===== config.mk =====
export PLATFORM = asap7
export DESIGN_NAME = ddr3_user_arbiter_flat
export DESIGN_NICKNAME = d
export VERILOG_FILES = /design/src/rtl/ddr3_user_arbiter_pkg.sv /design/src/rtl/ddr3_user_arbiter_if.sv /design/src/rtl/ddr3_user_arbiter_tag_fifo.sv /design/src/rtl/ddr3_user_arbiter.sv /design/src/flat_wrapper.sv
export SDC_FILE = /design/constraint.sdc
export NUM_CORES = 1
export LEC_CHECK = 0
export ABC_AREA = 1
export BUFFER_PORTS_ARGS = -buffer_cell BUFx2_ASAP7_75t_R
export CORE_MARGIN = 1
export CORE_UTILIZATION = 25
export CORNER = WC
export CTS_CLUSTER_DIAMETER = 5
export DETAILED_ROUTE_END_ITERATION = 7
export HOLD_SLACK_MARGIN = 10.0
export SETUP_SLACK_MARGIN = 20.0
export SLEW_MARGIN = 20
export SYNTH_ARGS = -nofsm -noshare
export SYNTH_HDL_FRONTEND = slang
export SYNTH_SLANG_ARGS = --single-unit

===== constraint.sdc =====
# times in ps, capacitances in fF
create_clock -name clk -period 740 [get_ports clk]
set_input_delay 148 -clock clk [delete_from_list [all_inputs] [get_ports clk]]
set_output_delay 148 -clock clk [all_outputs]
set_load 1 [all_outputs]

===== src/rtl/ddr3_user_arbiter_pkg.sv =====
// rtl/ddr3_user_arbiter_pkg.sv - shared types, widths and round-robin pick for the DDR3 user arbiter
package ddr3_arbiter_pkg;

  localparam int DEF_NUM_REQ               = 4;
  localparam int DEF_ADDRESS_BITWIDTH      = 15;
  localparam int DEF_BANK_ADDRESS_BITWIDTH = 3;
  localparam int DEF_DQ_BITWIDTH           = 16;
  localparam int DEF_MAX_OUTSTANDING       = 4;

  localparam int USER_ADDR_W = DEF_BANK_ADDRESS_BITWIDTH + DEF_ADDRESS_BITWIDTH;
  localparam int TAG_W       = $clog2(DEF_NUM_REQ);

  // Widest requester vector the pick function handles
  localparam int MAX_REQ = 8;

  typedef enum logic {
    IDLE  = 1'b0,
    ISSUE = 1'b1
  } state_t;

  // Returns {found, index}: first set bit of elig scanning ptr, ptr+1, ... mod n.
  // Scanned from the far end so the nearest offset is the last (winning) write.
  function automatic logic [3:0] rr_pick(input logic [MAX_REQ-1:0] elig,
                                         input logic [2:0] ptr,
                                         input int n);
    logic [3:0] r;
    logic [2:0] sel;
    int         idx;
    r = 4'd0;
    for (int k = MAX_REQ - 1; k >= 0; k--) begin
      if (k < n) begin
        idx = (int'(ptr) + k) % n;
        sel = 3'(idx);
        if (elig[sel]) r = {1'b1, sel};
      end
    end
    return r;
  endfunction

endpackage


===== src/rtl/ddr3_user_arbiter_if.sv =====
// rtl/ddr3_user_arbiter_if.sv - requester and controller-side bus of the DDR3 user arbiter
interface ddr3_user_arbiter_if #(
  parameter int NUM_REQ = 4,
  parameter int UAW     = 18,
  parameter int DQ      = 16
);

  logic [NUM_REQ-1:0]     req_valid;
  logic [NUM_REQ-1:0]     req_write;
  logic [NUM_REQ*UAW-1:0] req_addr;
  logic [NUM_REQ*DQ-1:0]  req_wdata;
  logic [NUM_REQ-1:0]     req_ready;
  logic [NUM_REQ-1:0]     rsp_valid;
  logic [DQ-1:0]          rsp_rdata;
  logic                   ctrl_write_enable;
  logic                   ctrl_read_enable;
  logic [UAW-1:0]         ctrl_address;
  logic [DQ-1:0]          ctrl_wdata;
  logic                   ctrl_ready;
  logic [DQ-1:0]          ctrl_rdata;
  logic                   ctrl_rdata_valid;
  logic                   err_unexpected_rdata;

  // Arbiter side
  modport slave (
    input  req_valid, req_write, req_addr, req_wdata,
    input  ctrl_ready, ctrl_rdata, ctrl_rdata_valid,
    output req_ready, rsp_valid, rsp_rdata,
    output ctrl_write_enable, ctrl_read_enable, ctrl_address, ctrl_wdata,
    output err_unexpected_rdata
  );

  // Requesters plus controller, as seen from outside the arbiter
  modport master (
    output req_valid, req_write, req_addr, req_wdata,
    output ctrl_ready, ctrl_rdata, ctrl_rdata_valid,
    input  req_ready, rsp_valid, rsp_rdata,
    input  ctrl_write_enable, ctrl_read_enable, ctrl_address, ctrl_wdata,
    input  err_unexpected_rdata
  );

endinterface


===== src/rtl/ddr3_user_arbiter_tag_fifo.sv =====
// rtl/ddr3_user_arbiter_tag_fifo.sv - in-order FIFO of requester tags for reads in flight
module ddr3_tag_fifo #(
  parameter int DEPTH = 4,
  parameter int W     = 2
) (
  input  logic                     clk,
  input  logic                     resetn,
  input  logic                     i_push,
  input  logic [W-1:0]             i_push_data,
  input  logic                     i_pop,
  output logic [W-1:0]             o_head,
  output logic                     o_full,
  output logic                     o_empty,
  output logic [$clog2(DEPTH):0]   o_count
);

  localparam int AW = (DEPTH > 1) ? $clog2(DEPTH) : 1;
  localparam int CW = $clog2(DEPTH) + 1;

  logic [W-1:0]  r_mem [DEPTH];
  logic [AW-1:0] r_wr_ptr;
  logic [AW-1:0] r_rd_ptr;
  logic [CW-1:0] r_count;
  logic          w_do_push;
  logic          w_do_pop;

  assign o_full    = (r_count == CW'(DEPTH));
  assign o_empty   = (r_count == '0);
  assign o_count   = r_count;
  assign o_head    = r_mem[r_rd_ptr];
  assign w_do_pop  = i_pop && !o_empty;
  assign w_do_push = i_push && (!o_full || w_do_pop);

  // Tag storage; contents are don't-care while the slot is free
  always_ff @(posedge clk) begin
    if (w_do_push) r_mem[r_wr_ptr] <= i_push_data;
  end

  // Pointers wrap naturally; count covers 0..DEPTH inclusive
  always_ff @(posedge clk) begin
    if (!resetn) begin
      r_wr_ptr <= '0;
      r_rd_ptr <= '0;
      r_count  <= '0;
    end else begin
      if (w_do_push) r_wr_ptr <= r_wr_ptr + AW'(1);
      if (w_do_pop)  r_rd_ptr <= r_rd_ptr + AW'(1);
      case ({w_do_push, w_do_pop})
        2'b10:   r_count <= r_count + CW'(1);
        2'b01:   r_count <= r_count - CW'(1);
        default: r_count <= r_count;
      endcase
    end
  end

endmodule


===== src/rtl/ddr3_user_arbiter.sv =====
// rtl/ddr3_user_arbiter.sv - round-robin sharing of the DDR3 controller user port
module ddr3_user_arbiter
  import ddr3_arbiter_pkg::*;
#(
  parameter int NUM_REQ               = DEF_NUM_REQ,
  parameter int ADDRESS_BITWIDTH      = DEF_ADDRESS_BITWIDTH,
  parameter int BANK_ADDRESS_BITWIDTH = DEF_BANK_ADDRESS_BITWIDTH,
  parameter int DQ_BITWIDTH           = DEF_DQ_BITWIDTH,
  parameter int MAX_OUTSTANDING       = DEF_MAX_OUTSTANDING
) (
  input logic                clk,
  input logic                resetn,
  ddr3_user_arbiter_if.slave bus
);

  localparam int UAW = BANK_ADDRESS_BITWIDTH + ADDRESS_BITWIDTH;
  localparam int TW  = (NUM_REQ > 1) ? $clog2(NUM_REQ) : 1;
  localparam int CW  = $clog2(MAX_OUTSTANDING) + 1;

  state_t               r_state;
  logic [2:0]           r_rr_ptr;
  logic [2:0]           r_grant;
  logic                 r_wr_en;
  logic                 r_rd_en;
  logic [UAW-1:0]       r_addr;
  logic [DQ_BITWIDTH-1:0] r_wdata;
  logic [NUM_REQ-1:0]   r_rsp_valid;
  logic [DQ_BITWIDTH-1:0] r_rsp_rdata;
  logic                 r_err;

  logic [CW-1:0]        w_count;
  logic                 w_full;
  logic                 w_empty;
  logic [TW-1:0]        w_head;
  logic                 w_pending;
  logic [CW:0]          w_inflight;
  logic                 w_read_ok;
  logic [MAX_REQ-1:0]   w_elig;
  logic [3:0]           w_pick;
  logic                 w_take;
  logic                 w_accept;
  logic                 w_push;
  logic                 w_pop;
  logic [2:0]           w_next_ptr;
  logic [NUM_REQ-1:0]   w_ready;
  logic [UAW-1:0]       w_sel_addr;
  logic [DQ_BITWIDTH-1:0] w_sel_wdata;
  logic                 w_sel_write;

  // A read sitting in ISSUE already owns a slot even though it is not yet pushed
  assign w_pending  = (r_state == ISSUE) && r_rd_en;
  assign w_inflight = {1'b0, w_count} + {{CW{1'b0}}, w_pending};
  assign w_read_ok  = !w_full && (w_inflight < (CW+1)'(MAX_OUTSTANDING));
  assign w_pick     = rr_pick(w_elig, r_rr_ptr, NUM_REQ);
  assign w_take     = resetn && (r_state == IDLE) && w_pick[3];
  assign w_accept   = (r_state == ISSUE) && bus.ctrl_ready;
  assign w_push     = w_accept && r_rd_en;
  assign w_pop      = bus.ctrl_rdata_valid && !w_empty;
  assign w_next_ptr = (r_grant == 3'(NUM_REQ - 1)) ? 3'd0 : r_grant + 3'd1;

  // Eligibility, grant pulse and the winner's command mux
  always_comb begin
    w_elig      = '0;
    w_ready     = '0;
    w_sel_addr  = '0;
    w_sel_wdata = '0;
    w_sel_write = 1'b0;
    for (int i = 0; i < NUM_REQ; i++) begin
      w_elig[i]  = bus.req_valid[i] && (bus.req_write[i] || w_read_ok);
      w_ready[i] = w_take && (w_pick[2:0] == 3'(i));
      if (w_pick[2:0] == 3'(i)) begin
        w_sel_addr  = bus.req_addr[i*UAW +: UAW];
        w_sel_wdata = bus.req_wdata[i*DQ_BITWIDTH +: DQ_BITWIDTH];
        w_sel_write = bus.req_write[i];
      end
    end
  end

  ddr3_tag_fifo #(
    .DEPTH (MAX_OUTSTANDING),
    .W     (TW)
  ) u_tag_fifo (
    .clk         (clk),
    .resetn      (resetn),
    .i_push      (w_push),
    .i_push_data (r_grant[TW-1:0]),
    .i_pop       (w_pop),
    .o_head      (w_head),
    .o_full      (w_full),
    .o_empty     (w_empty),
    .o_count     (w_count)
  );

  // Grant/issue FSM: latch the winner, hold it until the controller takes it
  always_ff @(posedge clk) begin
    if (!resetn) begin
      r_state  <= IDLE;
      r_rr_ptr <= '0;
      r_grant  <= '0;
      r_wr_en  <= 1'b0;
      r_rd_en  <= 1'b0;
      r_addr   <= '0;
      r_wdata  <= '0;
    end else begin
      case (r_state)
        IDLE: begin
          if (w_pick[3]) begin
            r_grant <= w_pick[2:0];
            r_addr  <= w_sel_addr;
            r_wdata <= w_sel_wdata;
            r_wr_en <= w_sel_write;
            r_rd_en <= !w_sel_write;
            r_state <= ISSUE;
          end
        end
        default: begin
          if (bus.ctrl_ready) begin
            r_wr_en  <= 1'b0;
            r_rd_en  <= 1'b0;
            r_rr_ptr <= w_next_ptr;
            r_state  <= IDLE;
          end
        end
      endcase
    end
  end

  // Route returning read data to the oldest tag; orphan data only raises the flag
  always_ff @(posedge clk) begin
    if (!resetn) begin
      r_rsp_valid <= '0;
      r_rsp_rdata <= '0;
      r_err       <= 1'b0;
    end else begin
      r_rsp_valid <= '0;
      if (w_pop) begin
        for (int i = 0; i < NUM_REQ; i++) r_rsp_valid[i] <= (w_head == TW'(i));
        r_rsp_rdata <= bus.ctrl_rdata;
      end else if (bus.ctrl_rdata_valid) begin
        r_err <= 1'b1;
      end
    end
  end

  assign bus.req_ready            = w_ready;
  assign bus.rsp_valid            = r_rsp_valid;
  assign bus.rsp_rdata            = r_rsp_rdata;
  assign bus.ctrl_write_enable    = r_wr_en;
  assign bus.ctrl_read_enable     = r_rd_en;
  assign bus.ctrl_address         = r_addr;
  assign bus.ctrl_wdata           = r_wdata;
  assign bus.err_unexpected_rdata = r_err;

endmodule


===== src/flat_wrapper.sv =====
// flat-port wrapper written by rule: the top's interface ports become plain ports
module ddr3_user_arbiter_flat import ddr3_arbiter_pkg::*;
#(
  parameter int NUM_REQ               = DEF_NUM_REQ,
  parameter int ADDRESS_BITWIDTH      = DEF_ADDRESS_BITWIDTH,
  parameter int BANK_ADDRESS_BITWIDTH = DEF_BANK_ADDRESS_BITWIDTH,
  parameter int DQ_BITWIDTH           = DEF_DQ_BITWIDTH,
  parameter int MAX_OUTSTANDING       = DEF_MAX_OUTSTANDING
)
  (clk, resetn, bus_req_valid, bus_req_write, bus_req_addr, bus_req_wdata, bus_ctrl_ready, bus_ctrl_rdata, bus_ctrl_rdata_valid, bus_req_ready, bus_rsp_valid, bus_rsp_rdata, bus_ctrl_write_enable, bus_ctrl_read_enable, bus_ctrl_address, bus_ctrl_wdata, bus_err_unexpected_rdata);
  ddr3_user_arbiter_if #(.NUM_REQ(NUM_REQ), .UAW((18)), .DQ((16))) bus_i ();
  input logic clk;
  input logic resetn;
  input wire logic [$bits(bus_i.req_valid)-1:0] bus_req_valid;
  input wire logic [$bits(bus_i.req_write)-1:0] bus_req_write;
  input wire logic [$bits(bus_i.req_addr)-1:0] bus_req_addr;
  input wire logic [$bits(bus_i.req_wdata)-1:0] bus_req_wdata;
  input wire logic [$bits(bus_i.ctrl_ready)-1:0] bus_ctrl_ready;
  input wire logic [$bits(bus_i.ctrl_rdata)-1:0] bus_ctrl_rdata;
  input wire logic [$bits(bus_i.ctrl_rdata_valid)-1:0] bus_ctrl_rdata_valid;
  output wire logic [$bits(bus_i.req_ready)-1:0] bus_req_ready;
  output wire logic [$bits(bus_i.rsp_valid)-1:0] bus_rsp_valid;
  output wire logic [$bits(bus_i.rsp_rdata)-1:0] bus_rsp_rdata;
  output wire logic [$bits(bus_i.ctrl_write_enable)-1:0] bus_ctrl_write_enable;
  output wire logic [$bits(bus_i.ctrl_read_enable)-1:0] bus_ctrl_read_enable;
  output wire logic [$bits(bus_i.ctrl_address)-1:0] bus_ctrl_address;
  output wire logic [$bits(bus_i.ctrl_wdata)-1:0] bus_ctrl_wdata;
  output wire logic [$bits(bus_i.err_unexpected_rdata)-1:0] bus_err_unexpected_rdata;
  assign bus_i.req_valid = bus_req_valid;
  assign bus_i.req_write = bus_req_write;
  assign bus_i.req_addr = bus_req_addr;
  assign bus_i.req_wdata = bus_req_wdata;
  assign bus_i.ctrl_ready = bus_ctrl_ready;
  assign bus_i.ctrl_rdata = bus_ctrl_rdata;
  assign bus_i.ctrl_rdata_valid = bus_ctrl_rdata_valid;
  assign bus_req_ready = bus_i.req_ready;
  assign bus_rsp_valid = bus_i.rsp_valid;
  assign bus_rsp_rdata = bus_i.rsp_rdata;
  assign bus_ctrl_write_enable = bus_i.ctrl_write_enable;
  assign bus_ctrl_read_enable = bus_i.ctrl_read_enable;
  assign bus_ctrl_address = bus_i.ctrl_address;
  assign bus_ctrl_wdata = bus_i.ctrl_wdata;
  assign bus_err_unexpected_rdata = bus_i.err_unexpected_rdata;
  ddr3_user_arbiter #(.NUM_REQ(NUM_REQ), .ADDRESS_BITWIDTH(ADDRESS_BITWIDTH), .BANK_ADDRESS_BITWIDTH(BANK_ADDRESS_BITWIDTH), .DQ_BITWIDTH(DQ_BITWIDTH), .MAX_OUTSTANDING(MAX_OUTSTANDING)) u_core (.clk(clk), .resetn(resetn), .bus(bus_i));
endmodule

==> summary.txt, run 1 <==
clock sinks = 79
wire length on M3 = 935 microns
Startpoint Class = flop
Gate Count Post-Synth = 755
Sw Share = 40.1%
Fmax achieved = 1.32 GHz
Routed Antenna Nets = 0
max-cap violation count = 0
Worst Hold Class = primary input to flop
Internal = 0.280 mW
Synth-to-Final Area Change = 28.0%
share of cells above drive strength 1 = 35.4%
highest metal used = M5
largest net degree at the start of global routing = 35
Hold Buf Count CTS = 0
Synth cell types = 28
Fin. Hold Viols = 0
Synthesized Nets = 919
status = finished, violations left
Mapped Area = 80.7 sq um
FFs w/ async S/R, synth = 0%
DIE AREA = 399 sq um
Die X = 20.0 microns
Worst-Margin Slew = 178 ps
Final WS setup = -15.6 ps
most frequent cells in the layout = BUFx2, INVx1, NOR2x1
total negative slack = -29.4 ps
Clock Skew = 6.41 ps
Overflow after GRT = 0
CTS tree = built
Psw = 0.188 mW
post-synthesis sequential area ratio = 28.5%
Synth Register Bits = 79
Core ar. = 319 sq um
most common cell after layout, fill and taps aside = BUFx2
worst vdd ir = 1.37 mV
Initial Utilization = 25.3%
GRT Overall Usage = 6.46%
IO Count = 225
Starting DRT DRC Count = 110
GPL Wtd Cong = 0.577
first-pass GRT wire length = 3280 microns
DR WL/cell = 1.86 microns
row count = 66
vias per inst = 5.79
most used flip-flop cell after synthesis = DFFHQNx1
# setup viols final = 4
Final min period = 756 ps
TritonRoute pass-1 iters = 3
Critical Path AT = 608 ps
Clock Pin Slew Worst Setup and Hold Paths = 44 ps
Clock power frac = 14.2%
average cell area after synthesis = 0.107 sq um
PD cells = 4540 mW/mm^2
vias in the first global route = 6442
Clock Latency Late Sink = 95 ps
CTS HTree Levels = 3
RSZ-0062 raised after global routing = true
WS Path Type = flop to output port
failing checks = setup timing
hpwl dp = 1670 microns
M4 WL = 305 microns
YS warnings = 1
Leak = 1180 nW
# DRC = 0
element type at the critical path end = output port
total CTS buffers = 9
WL final = 2100 microns
final core utilization = 32.3%
clk buf depth = 2
Nets = 1155
final slew viol count = 0
Die Y = 20.0 microns
clock root buffer = BUFx4
Vias = 6527
Comb power frac = 52.1%
Critical Path RT = 592 ps
sequential share of power = 33.6%
port bufs = 224
WL M2 = 774 microns
Tot Pwr = 0.469 mW
period utilisation layout = 102%
final instance area = 103 sq um
Slew headroom = 44.3%
worst-path fanout max = 5
dpl cell area = 99.2 sq um
diodes inserted = 0
stage by stage:
stage	setup slack, ps	std cells	hold WS, ps
2_1_floorplan	48.7	755	91.2
6_report	-15.6	1128	80.4
4_1_cts	-20.3	1121	76.0
3_3_place_gp	24.3	1089	93.9
3_5_place_dp	9.60	1089	96.8
5_1_grt	-46.9	1128	72.9
layout make-up:
cell class | count | area [sq um]
Clock buffer | 10 | 1.12
Clock inverter | 6 | 1.05
Fill cell | 1629 | 216
Inverter | 200 | 8.89
Multi-Input combinational cell | 442 | 46.0
Sequential cell | 79 | 23.0
Tap cell | 132 | 3.85
Timing Repair Buffer | 259 | 19.3
flip-flops by register name (all words and copies together) (netlist names), named ones only:
signal / cells
u_core.bus.ctrl_address: 18
u_core.bus.ctrl_read_enable: 1
u_core.bus.ctrl_wdata: 16
u_core.bus.ctrl_write_enable: 1
u_core.bus.err_unexpected_rdata: 1
u_core.bus.rsp_rdata: 16
u_core.bus.rsp_valid: 4
u_core.r_grant: 2
u_core.r_rr_ptr: 2
u_core.r_state: 1
u_core.u_tag_fifo.o_count: 3
u_core.u_tag_fifo.r_mem: 8
u_core.u_tag_fifo.r_rd_ptr: 2
u_core.u_tag_fifo.r_wr_ptr: 2
metal layers:
layer	track usage [%]	up-vias
M1	-	2779
M2	12.8	3287
M3	12.2	368
M4	5.08	93
M5	1.67	0
M6	0	0
M7	0	-
power groups by stage:
stage	Sequential (mW)	Clock, mW	Combinational (mW)
2_1_floorplan	0.161	0	0.187
3_3_place_gp	0.164	0	0.236
3_5_place_dp	0.164	0	0.238
4_1_cts	0.158	0.0694	0.245
5_1_grt	0.159	0.0721	0.261
6_report	0.158	0.0668	0.244
logic make-up after synthesis:
logic type | Yosys count | share of synthesized area (%)
AO/OA/AOI/OAI | 214 | 28.5
XOR/XNOR | 2 | 0.397
buffers and inverters | 234 | 14.6
flip-flops | 79 | 28.5
AND/OR/NAND/NOR | 226 | 28.0
cells in the mapped netlist (5+ instances only):
master,count,share of area (%)
OA21x2,46,5.8
AND2x2,11,1.2
AOI21x1,85,12
DFFHQNx1,79,29
NOR2x1,132,14
BUFx4f,5,0.72
OAI21x1,28,4.0
INVx1,197,11
NOR2x2,5,0.90
AO21x1,50,5.4
OR3x1,6,0.65
NOR3x1,34,6.8
BUFx2,24,2.2
NAND2x1,24,2.6
AND3x1,11,1.2
worst paths after layout:
check,slack (ps),to,cells past startpoint,start
min reg2reg,97,u_core.u_tag_fifo.r_mem[1][0]$_DFFE_PP_,2,u_core.u_tag_fifo.r_mem[1][0]$_DFFE_PP_
min,80,u_core.bus.ctrl_address[17]$_SDFFE_PN0P_,3,bus_req_addr[35]
max,-16,bus_req_ready[3],12,u_core.u_tag_fifo.o_count[1]$_SDFFE_PN0P_
max reg2reg,47,u_core.bus.ctrl_wdata[3]$_SDFFE_PN0P_,15,u_core.u_tag_fifo.o_count[1]$_SDFFE_PN0P_
worst max-delay path, cell delays in order, from the launching register on:
cell and delay [ps]:
DFFHQNx1 100, NOR2x2 28, AOI21x1 47, OAI21x1 45, BUFx3 41, NOR2x1 23
OAI21x1 27, NAND2x1 40, NAND2x1 27, AOI21x1 39, OAI21x1 29, NOR2x1 30
BUFx3 35
timing repair:
item	in CTS	in global routing
endpoints found under the setup margin	18	35
gates resized for setup	7	3
setup buffers	16	7
pin swaps	14	7
hold endpoints to repair	0	0
(Power assumes the default switching activity.)
==> run 2, diff against run 1 <==
--- a/config.mk
+++ b/config.mk
@@ -17,4 +17,6 @@
 export SLEW_MARGIN = 20
 export SYNTH_ARGS = -nofsm -noshare
 export SYNTH_HDL_FRONTEND = slang
+export SYNTH_HIERARCHICAL = 1
+export SYNTH_MINIMUM_KEEP_SIZE = 0
 export SYNTH_SLANG_ARGS = --single-unit
==> summary.txt, run 2 <==
Slew headroom = 39.8%
Worst Hold Path Cells = 1
PD cells = 3360 mW/mm^2
Final WS setup = -47.8 ps
max-cap violation count = 0
sequential share of power = 37.7%
Fmax achieved = 1.27 GHz
Die X = 19.3 microns
total CTS buffers = 9
CTS tree = built
Critical Path RT = 592 ps
fillcell total = 1443
first-pass GRT wire length = 3170 microns
Synthesized Nets = 789
WL final = 2110 microns
worst vdd ir = 0.978 mV
Tot Pwr = 0.327 mW
CTS HTree Levels = 3
Clock Pin Slew Worst Setup and Hold Paths = 41 ps
average cell area after synthesis = 0.119 sq um
fin cells = 995
Leak = 1180 nW
worst r2r src = u_core/u_tag_fifo/o_count[0]$_SDFFE_PN0P_
Inst Count DP = 955
Reg area = 23.0 sq um
Worst-Margin Slew = 193 ps
Core ar. = 293 sq um
clk buf depth = 2
final core utilization = 33.2%
Worst Reg-to-Reg Cells = 17
Final min period = 788 ps
WL M2 = 810 microns
max reg flops = 18
Nets = 1029
# DRC = 0
TritonRoute pass-1 iters = 3
Critical Path AT = 640 ps
Synth Register Bits = 79
total negative slack = -166 ps
post-synthesis sequential area ratio = 30.9%
Synth cell types = 27
Clock Skew = 7.17 ps
Routed Antenna Nets = 0
port bufs = 224
area leader, netlist = DFFHQNx1
DIE AREA = 371 sq um
Die Y = 19.3 microns
Gate Count Post-Synth = 625
Mapped Area = 74.6 sq um
Hold Crit Endpoint = u_core/u_tag_fifo/r_mem[3][0]$_DFFE_PP_
vias in the first global route = 6202
Starting DRT DRC Count = 61
Comb power frac = 41.5%
largest net degree at the start of global routing = 44
vias per inst = 6.37
Initial Utilization = 25.5%
GPL Wtd Cong = 0.536
hold path start = u_core/u_tag_fifo/r_mem[3][0]$_DFFE_PP_
pre-CTS setup slack = 25.5 ps
Vias = 6341
Overflow after GRT = 0
clock root buffer = BUFx4
Startpoint Class = flop
period utilisation layout = 106%
final slew viol count = 0
Clock Latency Late Sink = 97 ps
most common cell after layout, fill and taps aside = BUFx2
Fin. Hold Viols = 0
share of cells above drive strength 1 = 43.3%
row count = 63
hpwl dp = 1630 microns
Internal = 0.207 mW
Clock power frac = 20.8%
r2r endpoint = u_core/bus.ctrl_address[17]$_SDFFE_PN0P_
most used flip-flop cell after synthesis = DFFHQNx1
IO Count = 225
most frequent cells in the layout = BUFx2, AOI21x1, INVx1
DR WL/cell = 2.12 microns
FFs w/ async S/R, synth = 0%
Worst Hold Class = flop to flop
Multi-input gate area = 44.3 sq um
Area contributors post-synth = DFFHQNx1, AOI21x1, AOI211x1
status = finished, violations left
GRT Overall Usage = 6.85%
# setup viols final = 4
clock sinks = 79
Synth-to-Final Area Change = 30.4%
commonest cells in the netlist = INVx1, AOI21x1, DFFHQNx1, AND3x1, AO21x1
M4 WL = 182 microns
WS Path Type = flop to output port
failing checks = setup timing
Sw Share = 36.4%
element type at the critical path end = output port
worst-path fanout max = 6
Psw = 0.119 mW
diodes inserted = 0
reg2reg setup slack = 37 ps
wire length on M3 = 926 microns
post-synth top area share = 30.9%
count leader, synth = INVx1
RSZ-0062 raised after global routing = true
YS warnings = 34
-- run 2: changes by cell type in the layout (fill, tap and decap cells not counted), moves of 14 or more --
| cell | previous run | this run |
|---|---|---|
| NOR2x1 | 132 | 32 |
| AOI211x1 | 0 | 34 |
| AND3x1 | 11 | 61 |
| INVx1 | 193 | 86 |
| AND2x2 | 11 | 25 |
| NOR3x1 | 34 | 0 |
-- run 2: worst max path at each step --
stage | from | to | slack [ps]
2_1_floorplan | u_core/u_tag_fifo/o_count[0]$_SDFFE_PN0P_ | bus_req_ready[2] | 23
3_3_place_gp | u_core/u_tag_fifo/o_count[1]$_SDFFE_PN0P_ | bus_req_ready[3] | 30
3_5_place_dp | u_core/u_tag_fifo/o_count[0]$_SDFFE_PN0P_ | bus_req_ready[3] | 26
4_1_cts | u_core/u_tag_fifo/o_count[0]$_SDFFE_PN0P_ | bus_req_ready[3] | -63
5_1_grt | u_core/u_tag_fifo/o_count[0]$_SDFFE_PN0P_ | bus_req_ready[0] | -89
6_report | u_core/u_tag_fifo/o_count[0]$_SDFFE_PN0P_ | bus_req_ready[0] | -48
-- run 2: final cells by class --
class | count | share of cell area, %
tap | 126 | 3.78
multi-input combinational | 413 | 45.5
clock inverter | 4 | 0.345
sequential | 79 | 23.7
clock buffer | 11 | 1.47
inverter | 98 | 4.63
timing repair buffer | 264 | 20.5
-- run 2: logic make-up (layout without fill, tap and decap cells) --
family / Yosys count / in the layout / synth area share [%]
buffers and inverters: 133 / 377 / 9.89
AND/OR/NAND/NOR: 169 / 169 / 20.9
XOR/XNOR: 3 / 3 / 0.645
AO/OA/AOI/OAI: 241 / 241 / 37.7
flip-flops: 79 / 79 / 30.9
-- run 2: metal layers --
metal,track usage (%),part of all wire (%)
M2,15.1,38
M3,12.5,44
M4,2.56,8.6
M5,3.74,9.1
M6,0,0
M7,0,0
-- run 2: through the flow --
step / instance area, sq um / hold WS [ps]
after floorplan: 74.6 / 72.9
after detailed placement: 93.1 / 78.0
after CTS: 96.4 / 76.4
after global placement: 93.1 / 76.4
after global routing: 97.3 / 72.2
final: 97.3 / 76.4
-- run 2: critical path: stages (launching register included) --
cell	delay (ps)
DFFHQNx1	108
NAND2x2	34
NOR2x2	25
INVx2	14
NAND2x1	14
AOI21x1	39
OAI21x1	31
NOR2x1	31
OAI21x1	26
BUFx3	32
NAND2x1	20
OAI21x1	22
NAND2x2	37
INVx2	25
NOR2x2	17
AND3x1	36
BUFx3	30
-- run 2: power groups by stage --
stage	clock network, mW	registers (mW)	logic [mW]
2_1_floorplan	0	0.126	0.0977
3_3_place_gp	0	0.127	0.130
3_5_place_dp	0	0.127	0.131
4_1_cts	0.0699	0.123	0.134
5_1_grt	0.0728	0.124	0.144
6_report	0.0678	0.123	0.136
-- run 2: what timing repair did --
item | 4_1_cts | 5_1_grt
pin swaps | 24 | 24
setup buffers | 16 | 14
hold buffers | 0 | 0
endpoints found under the setup margin | 4 | 38
gates resized for setup | 15 | 7
==> run 3, diff against run 2 <==
--- a/config.mk
+++ b/config.mk
@@ -7,12 +7,12 @@
 export LEC_CHECK = 0
 export ABC_AREA = 1
 export BUFFER_PORTS_ARGS = -buffer_cell BUFx2_ASAP7_75t_R
-export CORE_MARGIN = 1
-export CORE_UTILIZATION = 25
+export CORE_UTILIZATION = 51
 export CORNER = WC
 export CTS_CLUSTER_DIAMETER = 5
 export DETAILED_ROUTE_END_ITERATION = 7
 export HOLD_SLACK_MARGIN = 10.0
+export PLACE_DENSITY = 0.83
 export SETUP_SLACK_MARGIN = 20.0
 export SLEW_MARGIN = 20
 export SYNTH_ARGS = -nofsm -noshare
==> summary.txt, run 3 (synthesis gave the netlist of run 2 again) <==
status = finished, violations left
failing checks = setup timing
Core ar. = 143 sq um
Fin. Hold Viols = 0
Die Y = 14.1 microns
# setup viols final = 4
element type at the critical path end = output port
Die X = 14.1 microns
# DRC = 0
Vias = 6441
fillcell total = 745
worst-path fanout max = 4
total CTS buffers = 9
Initial Utilization = 52.2%
reg2reg setup slack = 25 ps
diodes inserted = 0
IO Count = 225
TritonRoute pass-1 iters = 3
worst r2r src = u_core/u_tag_fifo/o_count[0]$_SDFFE_PN0P_
row count = 44
Worst Hold Class = flop to flop
GPL Wtd Cong = 0.604
fin cells = 950
clock root buffer = BUFx4
Setup crit end = bus_req_ready[3]
GRT Overall Usage = 11.6%
DIE AREA = 199 sq um
Worst Reg-to-Reg Cells = 16
CTS HTree Levels = 3
largest net degree at the start of global routing = 44
worst hold slack = 76.0 ps
clk buf depth = 2
Worst-Margin Slew = 214 ps
worst vdd ir = 1.05 mV
CTS tree = built
hpwl dp = 1530 microns
Nets = 1023
GR peak layer = M2
Fmax achieved = 1.25 GHz
final slew viol count = 0
most frequent cells in the layout = BUFx2, AOI21x1, INVx1
Multi-input gate area = 44.5 sq um
GR Util M4 = 4.23%
most common cell after layout, fill and taps aside = BUFx2
vias per inst = 6.78
Overflow after GRT = 0
first-pass GRT wire length = 2950 microns
WL final = 1930 microns
Critical Path RT = 592 ps
RSZ-0062 raised after global routing = true
Inst Count DP = 917
max-cap violation count = 0
Routed Antenna Nets = 0
PD cells = 3280 mW/mm^2
clock sinks = 79
WS Path Type = flop to output port
Final min period = 799 ps
DR WL/cell = 2.03 microns
Clock Pin Slew Worst Setup and Hold Paths = 36 ps
Critical Path AT = 651 ps
Final WS setup = -58.9 ps
max reg flops = 18
Hold Buf Count CTS = 0
M3 global-route usage = 23.3%
Starting DRT DRC Count = 139
vias in the first global route = 6446
Slew headroom = 33.0%
Startpoint Class = flop
Leak = 1150 nW
r2r endpoint = u_core/bus.ctrl_address[5]$_SDFFE_PN0P_
pre-CTS setup slack = 8.10 ps
grt M2 use = 23.3%
hold path start = u_core/u_tag_fifo/r_mem[2][0]$_DFFE_PP_
share of cells above drive strength 1 = 43.0%
Synth-to-Final Area Change = 27.6%
period utilisation layout = 108%
Clock Skew = 6.97 ps
Reg area = 23.0 sq um
Clock Latency Late Sink = 95 ps
port bufs = 224
CP Launch Point = u_core/u_tag_fifo/o_count[0]$_SDFFE_PN0P_
[run 3: cell types whose count changed in the layout (fill, tap and decap cells not counted), moves of 2 or more]
cell / change
BUFx3: -3
BUFx6f: -4
NOR2x1: -2
NOR2x2: +2
[run 3: cell type report]
type	instances	area share [%]
clock buffers	11	1.16
clock inverters	3	0.260
inverters	98	4.72
multi-input cells	413	46.7
flip-flops and latches	79	24.2
well taps	88	2.70
repair buffers	258	20.2
[run 3: worst min-delay path by stage]
stage | to | slack (ps) | cells after the start
6_report | u_core/u_tag_fifo/r_mem[2][0]$_DFFE_PP_ | 76 | 1
5_1_grt | u_core/bus.rsp_rdata[1]$_SDFFE_PN0P_ | 78 | 2
4_1_cts | u_core/u_tag_fifo/r_mem[2][0]$_DFFE_PP_ | 77 | 1
3_5_place_dp | u_core/u_tag_fifo/r_mem[2][0]$_DFFE_PP_ | 77 | 1
3_3_place_gp | u_core/u_tag_fifo/r_mem[2][0]$_DFFE_PP_ | 76 | 1
2_1_floorplan | u_core/u_tag_fifo/r_mem[3][0]$_DFFE_PP_ | 73 | 1
[run 3: critical path, stage by stage (launching register included)]
cell and delay (ps):
DFFHQNx1 106, NAND2x2 28, NOR2x2 25, INVx2 15, NAND2x1 21, AOI21x1 30
OAI21x1 38, NOR2x1 33, OAI21x1 38, NAND2x1 22, OAI21x1 37, NAND2x1 31
NAND2x1 33, NOR2x1 25, INVx1 21, NOR2x1 18, BUFx3 34
[run 3: metal layers]
metal,vias to the layer above,wire length [microns]
M1,2555,-
M2,3264,625
M3,464,897
M4,158,242
M5,0,167
M6,0,0
M7,-,0
[run 3: report_power, final]
| group | total (mW) | leakage (nW) | switching (mW) | internal, mW |
|---|---|---|---|---|
| sequential | 0.124 | 218 | 0.00673 | 0.117 |
| combinational | 0.133 | 908 | 0.0744 | 0.0577 |
| clock | 0.0552 | 21.6 | 0.0336 | 0.0217 |
[run 3: what timing repair did]
action,CTS,global route
setup buffers,12,7
resized for setup,9,8
endpoints found under the setup margin,20,40
pin swaps,16,14
gates cloned,0,0
[run 3: stage by stage]
step	utilization [%]	power, mW	instance area (sq um)	setup TNS [ps]
after CTS	66.0	0.310	94.5	-203
after floorplan	-	0.224	74.6	0
after global placement	64.3	0.254	91.9	0
final	66.5	0.312	95.2	-187
after detailed placement	64.3	0.256	91.9	0
after global routing	66.5	0.322	95.2	-331
